[src/rtl/tff_counter_pkg.sv]
// Shared definitions for the toggle-stage modulo-N counter.
//   DIR_UP / DIR_DOWN : encodings of the 'up' direction input
//   clamp_load()      : saturate an out-of-range load value to MODULUS-1
//   mod_legal()       : elaboration-time legality check of WIDTH/MODULUS
package tff_counter_pkg;

    localparam logic DIR_UP   = 1'b1;
    localparam logic DIR_DOWN = 1'b0;

    function automatic int unsigned clamp_load(input int unsigned val,
                                               input int unsigned modulus);
        return (val >= modulus) ? modulus - 1 : val;
    endfunction

    // Widths above 32 are rejected because the load path goes through int unsigned.
    function automatic bit mod_legal(input int unsigned     width,
                                     input longint unsigned modulus);
        return (width >= 1) && (width <= 32) && (modulus >= 2) &&
               (modulus <= (64'd1 << width));
    endfunction

endpackage

[src/rtl/tff_cell.sv]
// Single T flip-flop stage.
// Ports:
//   clk   : rising-edge clock
//   reset : asynchronous active-low clear
//   t     : toggle request, q inverts on the next rising edge when high
//   q     : stored bit
module tff_cell (
    input  logic clk,
    input  logic reset,
    input  logic t,
    output logic q
);

    logic q_q;

    always_ff @(posedge clk or negedge reset) begin
        if (!reset) begin
            q_q <= 1'b0;
        end else if (t) begin
            q_q <= ~q_q;
        end
    end

    assign q = q_q;

endmodule

[src/rtl/tff_counter.sv]
// Modulo-MODULUS counter built from WIDTH tff_cell stages. Only the per-bit
// toggle vector is computed here; every state change happens by toggling cells.
// Optional feature macro: TFF_COUNTER_DOWN_EN enables down counting via 'up'.
// Ports:
//   clk      : rising-edge clock
//   reset    : asynchronous active-low reset
//   en       : count enable
//   up       : 1 = increment, 0 = decrement (only with TFF_COUNTER_DOWN_EN)
//   load     : synchronous load strobe, has priority over en
//   load_val : value to load, clamped to MODULUS-1
//   q        : current count
//   tc       : terminal-count flag, high in the cycle whose edge wraps
//   wrap     : registered one-cycle pulse following each wrap
module tff_counter
    import tff_counter_pkg::*;
#(
    parameter int unsigned WIDTH   = 4,
    parameter int unsigned MODULUS = 10
) (
    input  logic             clk,
    input  logic             reset,
    input  logic             en,
    input  logic             up,
    input  logic             load,
    input  logic [WIDTH-1:0] load_val,
    output logic [WIDTH-1:0] q,
    output logic             tc,
    output logic             wrap
);

    if (!mod_legal(WIDTH, 64'(MODULUS))) begin : g_bad_modulus
        $error("tff_counter: MODULUS must satisfy 2 <= MODULUS <= 2**WIDTH");
    end

    localparam logic [WIDTH-1:0] TermUp = WIDTH'(MODULUS - 1);

    logic [WIDTH-1:0] next_q;
    logic [WIDTH-1:0] t;
    logic [WIDTH-1:0] term;
    logic [WIDTH-1:0] load_clamped;
    logic             wrap_q;

    assign load_clamped = WIDTH'(clamp_load(32'(load_val), MODULUS));

`ifndef TFF_COUNTER_DOWN_EN
    logic unused_up;
    assign unused_up = up;
`endif

    always_comb begin
        term = TermUp;
`ifdef TFF_COUNTER_DOWN_EN
        if (up == DIR_DOWN) begin
            term = '0;
        end
`endif

        next_q = q;
        if (load) begin
            next_q = load_clamped;
        end else if (en) begin
`ifdef TFF_COUNTER_DOWN_EN
            if (up == DIR_DOWN) begin
                next_q = (q == '0) ? TermUp : q - 1'b1;
            end else begin
                next_q = (q == TermUp) ? '0 : q + 1'b1;
            end
`else
            // For MODULUS == 2**WIDTH the explicit compare and the binary
            // overflow produce the same result.
            next_q = (q == TermUp) ? '0 : q + 1'b1;
`endif
        end

        t = q ^ next_q;

        // Gated by reset so the flag is low while the counter is held clear.
        tc = reset & en & ~load & (q == term);
    end

    for (genvar i = 0; i < WIDTH; i++) begin : g_cell
        tff_cell u_cell (
            .clk   (clk),
            .reset (reset),
            .t     (t[i]),
            .q     (q[i])
        );
    end

    always_ff @(posedge clk or negedge reset) begin
        if (!reset) begin
            wrap_q <= 1'b0;
        end else begin
            wrap_q <= tc;
        end
    end

    assign wrap = wrap_q;

endmodule

[config.mk]
export PLATFORM = ihp-sg13g2
export DESIGN_NAME = tff_counter
export DESIGN_NICKNAME = d
export VERILOG_FILES = /design/src/rtl/tff_counter_pkg.sv /design/src/rtl/tff_cell.sv /design/src/rtl/tff_counter.sv
export SDC_FILE = /design/constraint.sdc
export NUM_CORES = 1
export LEC_CHECK = 0
export ABC_AREA = 0
export BUFFER_PORTS_ARGS = -buffer_cell sg13g2_buf_2
export CAP_MARGIN = 20
export CORE_AREA = 20 20 83 86
export CTS_BUF_LIST = sg13g2_buf_4 sg13g2_buf_8
export CTS_CLUSTER_SIZE = 4
export DETAILED_ROUTE_END_ITERATION = 8
export DIE_AREA = 0 0 103 106
export HOLD_SLACK_MARGIN = 0.12
export PLACE_DENSITY_LB_ADDON = 0.12
export REMOVE_ABC_BUFFERS = 1
export SYNTH_ARGS = -nofsm -noshare
export SYNTH_HDL_FRONTEND = slang
export SYNTH_SLANG_ARGS = --single-unit
[constraint.sdc]
create_clock -name clk -period 1.8 [get_ports clk]
set_input_delay 0.27 -clock clk [delete_from_list [all_inputs] [get_ports clk]]
set_output_delay 0.27 -clock clk [all_outputs]
set_load 0.01 [all_outputs]
==> metrics.txt, run 1 <==
outcome completed; crit end category output pin; Clock Latency Late Sink 0.16 ns; worst hold path depth 3; crit path from g_cell[2].u_cell.q; post-cts repair resize count 0; Compound-Gate Fraction of Synth Area 0.197; post-synth top area share 0.475; RR Endpoint g_cell[3].u_cell.q; worst-margin pin slew around 0.16 ns; core area 0.00377 sq mm; Starting Density 0.137; RSZ-0062 raised after global routing no; Area Overhead vs Synth 26.4%; number of global-route vias before repair 307; pre-CTS setup slack 0.766 ns; post-route ant nets 0; drt total wl 1.23 mm; antenna violations before repair 0; placed cell area 602 sq um; DR vias/cell 5.55; CTS tree built; Avg Cell Area, Syn around 15 sq um; Total GRT Usage 0.0171; Pre-antenna DRT Iters 2; mux share of post-synthesis cell area 0; power per cell area between 400 and 500 mW/mm^2; Final Cycle Share 0.616; grt total ovfl 0; die width around 100 um; hpwl dp 1.00 mm; Synth Instances 34; Placer Congestion 0.499; drt initial violations 7; fin crit period between 1 and 1.5 ns; Setup TNS 0 ns; final worst slack 0.690 ns; slew margin rel. 0.935; worst r2r path cells 4; n_taps 0; routed via count approximately 260; largest net degree at the start of global routing 9; first-pass GRT wire length 1.84 mm; # IOs 15; ANT cells 0; FF+latch count, synth 5; Area contributors post-synth dfrbpq_1 48%, o21ai_1 8.8%, buf_1 5.6%; crit-path cells nand2b_1, nor4_1, buf_2; R2R Path Start g_cell[0].u_cell.q; IO buf count 13; DR WL/cell 26.2 um; Clock transition at path regs about 0.030 ns; Die Y 106 um; CTS H-tree depth 1; VDD IR max 0.00349 V; Root Buffer Master buf_4; max-fanout violation count 0; Die ar. 0.0109 sq mm; Min Hold Slack 0.284 ns; share of cells above drive strength 1 0.362; Final Slew Violations 0; worst-path maximum fanout 5; crit path kind reg -> out; slowest cell on the critical path dfrbpq_1; TritonCTS buffer count 3; clk_skew 0.00140 ns; dpl cells 43; ys flop type dfrbpq_1; Setup crit start kind register; setup violators final 0; Pwr Total 0.307 mW; DRC Markers 0; crit path DAT ~0.84 ns; xor and xnor area share after synthesis 0.0563; Static Leak 195 nW; # fillers ~300; Non-Filler Instances 47; R2R Setup Slk 1.03 ns; Post-Syn Area between 500 and 600 sq um; clock sinks 5; Hold Path Class in -> reg; finished layout cell area 651 sq um; Max-cap violations 0; largest family of logic cells by synthesized area compound AO/OA/AOI/OAI gates; nets@finish 57; Peak Freq 901 MHz; hold_buf cts 0; Clock Path Buffers 2; Worst EP required 1.53 ns; final hold viol count 0; top cell type by total area after synthesis dfrbpq_1; Synth top cells by count 5 x dfrbpq_1, 5 x o21ai_1, 4 x buf_1; postcts setup bufs 0; max incr delay on CP 0.21 ns; row count 16; Synth cell types 17; crit path capture tc; simple-gate share of the synthesized area 0.166; sequential fraction of the synthesis area 0.475; Ys Warns 1; final core area utilization 0.173
-- worst min-delay path by stage --
stage | to | from | slack [ns]
4_1_cts | g_cell[2].u_cell.q | load_val[2] | 0.28
3_5_place_dp | g_cell[1].u_cell.q | g_cell[0].u_cell.q | 0.36
5_1_grt | g_cell[2].u_cell.q | load_val[2] | 0.29
2_1_floorplan | g_cell[3].u_cell.q | load | 0.35
3_3_place_gp | wrap | g_cell[1].u_cell.q | 0.36
6_report | g_cell[2].u_cell.q | load_val[2] | 0.28
-- cells in the final DEF (no fill, tap or decap), drive strengths merged --
cell / instances
nand3: 2
a21o: 1
dfrbpq: 5
nand4: 1
xnor2: 1
a21oi: 2
nand2b: 3
xor2: 1
inv: 4
a221oi: 1
nand2: 2
buf: 17
nor4: 1
a22oi: 1
o21ai: 5
-- cell type report --
cell class / count / area (sq um) / area share
sequential: 5 / 245 / 0.376
multi-input combinational: 21 / 216 / 0.331
timing repair buffer: 14 / 125 / 0.192
clock buffer: 3 / 43.5 / 0.0669
inverter: 3 / 16.3 / 0.0251
clock inverter: 1 / 5.44 / 0.00836
-- critical path, delay by kind of cell, from the launching register on --
| family | cells | cell delay [ns] |
|---|---|---|
| DFF | 1 | 0.21 |
| and+or+nand+nor | 2 | 0.34 |
| buffers and inverters | 1 | 0.13 |
-- sequential cells by signal, summed over array words and instances (netlist names) --
signal	count
g_cell.u_cell.q	4
wrap	1
-- routing by layer --
metal,wire [um],part of all wire,track usage
Metal5,0,0,0
Metal4,0,0,0
Metal3,640,0.52,0.0349
Metal2,590,0.48,0.0331
-- power by group --
group	total, mW	internal (mW)	switching (mW)
combinational	0.0430	0.0210	0.0220
clock	0.0929	0.0623	0.0304
sequential	0.171	0.162	0.00854
-- kinds of logic (layout without fill, tap and decap cells) --
logic type                count (synthesis)  in the layout
buffers and inverters                     8             21
AOI/OAI and AO/OA                        10             10
DFF                                       5              5
xor gates and xnor gates                  2              2
and+or+nand+nor                           9              9
No activity file was read; power rests on OpenSTA's default activity.
==> run 2: changes to the inputs <==
==> constraint.sdc (replaced) <==
create_clock -name clk -period 1.1 [get_ports clk]
set_input_delay 0.165 -clock clk [delete_from_list [all_inputs] [get_ports clk]]
set_output_delay 0.165 -clock clk [all_outputs]
set_load 0.01 [all_outputs]
==> run 2 against run 1 <==
Net effect: hold slack lost 0.10 ns; final cell count stayed put; combinational power up 65%; setup slack got worse by 0.56 ns; sequential share of layout area fell by 0.62 points; die area unchanged; critical path depth stayed put; global-route usage barely moved; clock power is 63% higher; critical path type unchanged.
==> metrics.txt, run 2 (same netlist as run 1, synthesis figures left out) <==
outcome completed; power per cell area 758 mW/mm^2; max-fanout violation count 0; Static Leak 194 nW; slew margin rel. 0.940; antenna violations before repair 0; R2R Path Start g_cell[0].u_cell.q; RSZ-0062 raised after global routing no; commonest non-fill, non-tap cell in the layout buf_2; worst hold path depth 3; Hold EP g_cell[2].u_cell.q; Clock Latency Late Sink 0.16 ns; Pre-antenna DRT Iters 2; drt total wl 1.23 mm; most frequent cells in the layout 13 x buf_2, 5 x o21ai_1, 5 x dfrbpq_1, 4 x inv_1; Final Cycle Share 0.882; n_taps 0; Worst EP required 0.94 ns; grt total ovfl 0; VDD IR max 0.00261 V; worst-margin pin slew 0.152 ns; crit path kind reg -> out; post-route ant nets 0; largest net degree at the start of global routing 9; Area Overhead vs Synth 28.5%; number of global-route vias before repair 318; Die Y 106 um; # IOs 15; Setup TNS 0 ns; IO buf count 13; Peak Freq approximately 1000 MHz; die width 103 um; core area 0.00377 sq mm; Hold Startpoint load_val[2]; slowest cell on the critical path dfrbpq_1; Pwr Total 0.502 mW; Die ar. 0.0109 sq mm; Starting Density 0.137; fin crit period 0.970 ns; Root Buffer Master buf_4; max incr delay on CP 0.21 ns; DR WL/cell 26.1 um; Setup crit start kind register; clk_skew 0.00186 ns; postcts setup bufs 0; hpwl dp 1.02 mm; Clock transition at path regs 0.03 ns; Max-cap violations 0; DRC Markers 0; Largest register FFs 4; final worst slack roughly 0.13 ns; CTS tree built; Clock Path Buffers 2; crit path DAT about 0.80 ns; final hold viol count 0; crit end category output pin; ANT cells 0; hold_buf cts 0; share of cells above drive strength 1 0.383; drt initial violations 28; pre-CTS setup slack 0.241 ns; Final Slew Violations 0; worst-path maximum fanout 5; TritonCTS buffer count 3; CTS H-tree depth 1; DR vias/cell between 5 and 6; RR Endpoint g_cell[3].u_cell.q; R2R Setup Slk 0.32 ns; routed via count roughly 260; crit-path cells nand2b_1, nor4_2, buf_2; Placer Congestion about 0.50; nets@finish 57; row count 16; post-cts repair resize count 0; clock sinks 5; worst r2r path cells 4; setup violators final 0; Hold Path Class in -> reg; Min Hold Slack between 0.15 and 0.2 ns; first-pass GRT wire length slightly below 2 mm; Total GRT Usage 0.0173
## run 2: layout make-up
class / instances / area, sq um
fill: 291 / 3110
sequential: 5 / 245
multi-input combinational: 21 / 227
timing repair buffer: 14 / 125
clock buffer: 3 / 43.5
inverter: 3 / 16.3
clock inverter: 1 / 5.44
## run 2: critical path, delay by kind of cell, from the launching register on
kind          cells  cell delay (ns)
flops             1             0.21
simple gates      2             0.32
buf+inv           1             0.12
## run 2: how the worst max path moves through the flow
stage                             from   end  cells after the start
detailed placement  g_cell[2].u_cell.q    tc                      3
CTS                 g_cell[2].u_cell.q    tc                      3
global route        g_cell[2].u_cell.q    tc                      3
global placement    g_cell[2].u_cell.q    tc                      3
floorplan           g_cell[2].u_cell.q  wrap                      2
finish              g_cell[2].u_cell.q    tc                      3
## run 2: report_power, final
group	switching, mW	total, mW	internal, mW
sequential	0.0146	0.280	0.266
clock	0.0488	0.151	0.102
combinational	0.0366	0.0711	0.0345
## run 2: routing by layer
metal,global-route usage,up-vias,routed length (um)
Metal4,0,0,0
Metal2,0.0326,112,564
Metal1,-,147,-
Metal3,0.0359,0,663
Metal5,0,-,0
## run 2: through the flow
stage / std cells / instance area (sq um) / utilization
4_1_cts: 47 / 651 / 0.173
6_report: 47 / 662 / 0.175
3_5_place_dp: 43 / 602 / 0.160
5_1_grt: 47 / 662 / 0.175
3_3_place_gp: 43 / 602 / 0.160
2_1_floorplan: 29 / 477 / -
==> run 3: changes to the inputs <==
--- a/config.mk
+++ b/config.mk
@@ -5,7 +5,7 @@
 export SDC_FILE = /design/constraint.sdc
 export NUM_CORES = 1
 export LEC_CHECK = 0
-export ABC_AREA = 0
+export ABC_AREA = 1
 export BUFFER_PORTS_ARGS = -buffer_cell sg13g2_buf_2
 export CAP_MARGIN = 20
 export CORE_AREA = 20 20 83 86
@@ -13,7 +13,7 @@
 export CTS_CLUSTER_SIZE = 4
 export DETAILED_ROUTE_END_ITERATION = 8
 export DIE_AREA = 0 0 103 106
-export HOLD_SLACK_MARGIN = 0.12
+export HOLD_SLACK_MARGIN = 0.15
 export PLACE_DENSITY_LB_ADDON = 0.12
 export REMOVE_ABC_BUFFERS = 1
 export SYNTH_ARGS = -nofsm -noshare
==> run 3 against run 2 <==
Net effect: final area is the same; first-iteration DRC count shrank 29%; register-to-register slack gained 0.07 ns; setup slack lost 0.036 ns; core utilization is the same; hold slack gained 0.014 ns; clock power grew 5%; largest cell class unchanged; combinational power shrank 11%; final cell count grew 8.5%; fmax shrank 3.6%.
==> metrics.txt, run 3 <==
Area Overhead vs Synth 26.3%; Root Buffer Master buf_4; crit-path cells nand2_2, nor2_1, and4_1, buf_2; area of the multi-input gates between 200 and 250 sq um; WL Metal4 0 um; Final Cycle Share 0.914; Final Slew Violations 0; Synth Instances 38; crit path DAT 0.84 ns; nets@finish 61; Clock Latency Late Sink 0.16 ns; most frequent cells in the layout 13 x buf_2, 6 x nand2_1, 5 x inv_1, 5 x dfrbpq_1, 4 x nor2_1; Largest register FFs 4; number of global-route vias before repair between 300 and 400; post-synth top area share 0.467; Area contributors post-synth dfrbpq_1 47%, nand2_1 8.3%, buf_1 5.5%; routed via count 281; Hold EP g_cell[3].u_cell.q; R2R Setup Slk 0.39 ns; crit end category output pin; largest net degree at the start of global routing 8; sequential fraction of the synthesis area 0.467; Post-Syn Area approximately 520 sq um; Hold Startpoint load_val[3]; worst hold path depth 3; post-cts repair resize count 0; slew margin rel. 0.953; Die Y ~110 um; DRT Metal2 WL 523 um; final hold viol count 0; power per cell area 746 mW/mm^2; fin crit period 1.01 ns; hold_buf cts 0; Die ar. roughly 0.011 sq mm; postcts setup bufs 0; post-route ant nets 0; commonest non-fill, non-tap cell in the layout buf_2; Peak Freq 994 MHz; hpwl dp roughly 1 mm; Avg Cell Area, Syn 13.8 sq um; VDD IR max ~0.0048 V; worst r2r path cells 3; R2R Path Start g_cell[0].u_cell.q; top cell type by total area after synthesis dfrbpq_1; TritonCTS buffer count 3; slowest cell on the critical path dfrbpq_1; IO buf count 13; most frequent cell after synthesis nand2_1; row count 16; Setup TNS 0 ns; max-fanout violation count 0; FF+latch count, synth 5; DR WL/cell roughly 24 um; n_taps 0; share of cells above drive strength 1 0.373; antenna violations before repair 0; Ys Warns 1; crit path kind reg -> out; worst-margin pin slew 0.119 ns; DRC Markers 0; clock sinks 5; Clock transition at path regs 0.03 ns; max incr delay on CP 0.20 ns; # fillers roughly 290; Worst EP required 0.94 ns; CP bufs+invs 1; clk_skew 0.00237 ns; drt total wl ~1.2 mm; Starting Density 0.139; DR vias/cell 5.51; Synth top cells by count 6 x nand2_1, 5 x dfrbpq_1, 4 x buf_1, 4 x inv_1, 4 x nor2_1; core area approximately 0.0038 sq mm; wire length on Metal3 692 um; Pwr Total 0.494 mW; die width roughly 100 um; RSZ-0062 raised after global routing no; Worst path top cell family by delay simple AND/OR/NAND/NOR gates; CTS tree built; Static Leak approximately 200 nW; ys flop type dfrbpq_1; drt initial violations 20; Placer Congestion 0.510; Pre-antenna DRT Iters 2; # IOs 15; setup violators final 0; Max-cap violations 0; Setup crit start kind register; grt total ovfl 0; Clock Path Buffers 2; outcome completed; Synth cell types 15; first-pass GRT wire length 1.97 mm; final core area utilization 0.175; register area approximately 240 sq um; RR Endpoint wrap; ANT cells 0; CTS H-tree depth 1; worst-path maximum fanout 4; Total GRT Usage 0.0181; Hold Path Class in -> reg
## run 3: power breakdown
group	total [mW]	switching (mW)	internal [mW]
clock network	0.158	0.0555	0.102
logic	0.0635	0.0321	0.0314
registers	0.273	0.00962	0.263
total	0.494	0.0972	0.396
## run 3: worst max path at each step
stage	to	slack, ns	cells after the start	from
final	tc	0.09	4	g_cell[0].u_cell.q
after global routing	tc	0.02	4	g_cell[0].u_cell.q
after CTS	tc	0.07	4	g_cell[0].u_cell.q
after detailed placement	tc	0.23	5	en
after global placement	tc	0.21	5	en
after floorplan	tc	0.36	3	g_cell[0].u_cell.q
## run 3: worst min-delay path: stages
cell	delay, ns
buf_2	0.06
nand2_1	0.04
nand2_1	0.05
## run 3: metrics by stage
step	cell area, sq um	cells	setup WS (ns)	hold WS (ns)
after CTS	662	51	0.0744	0.198
after floorplan	495	34	0.364	0.244
final	662	51	0.0942	0.197
after global routing	662	51	0.0161	0.202
after detailed placement	613	47	0.226	0.360
after global placement	613	47	0.209	0.356
## run 3: kinds of logic (layout without fill, tap and decap cells)
family | after synthesis | count (layout) | share of synthesized area
flip-flops | 5 | 5 | 0.467
buffers and inverters | 8 | 21 | 0.0969
AND/OR/NAND/NOR | 20 | 20 | 0.343
AO/OA/AOI/OAI | 5 | 5 | 0.0933
## run 3: area by class of cell
class                           instances  share of cell area
Clock inverter                          1             0.00822
Sequential cell                         5               0.370
Clock buffer                            3              0.0658
Inverter                                4              0.0329
Multi-Input combinational cell         25               0.345
Timing Repair Buffer                   13               0.178
## run 3: metal layers
metal,GRT usage,vias to the layer above,share of wire
Metal2,0.0372,127,0.43
Metal3,0.0352,0,0.57
Metal4,0,0,0
Metal5,0,-,0
Metal1,-,154,-
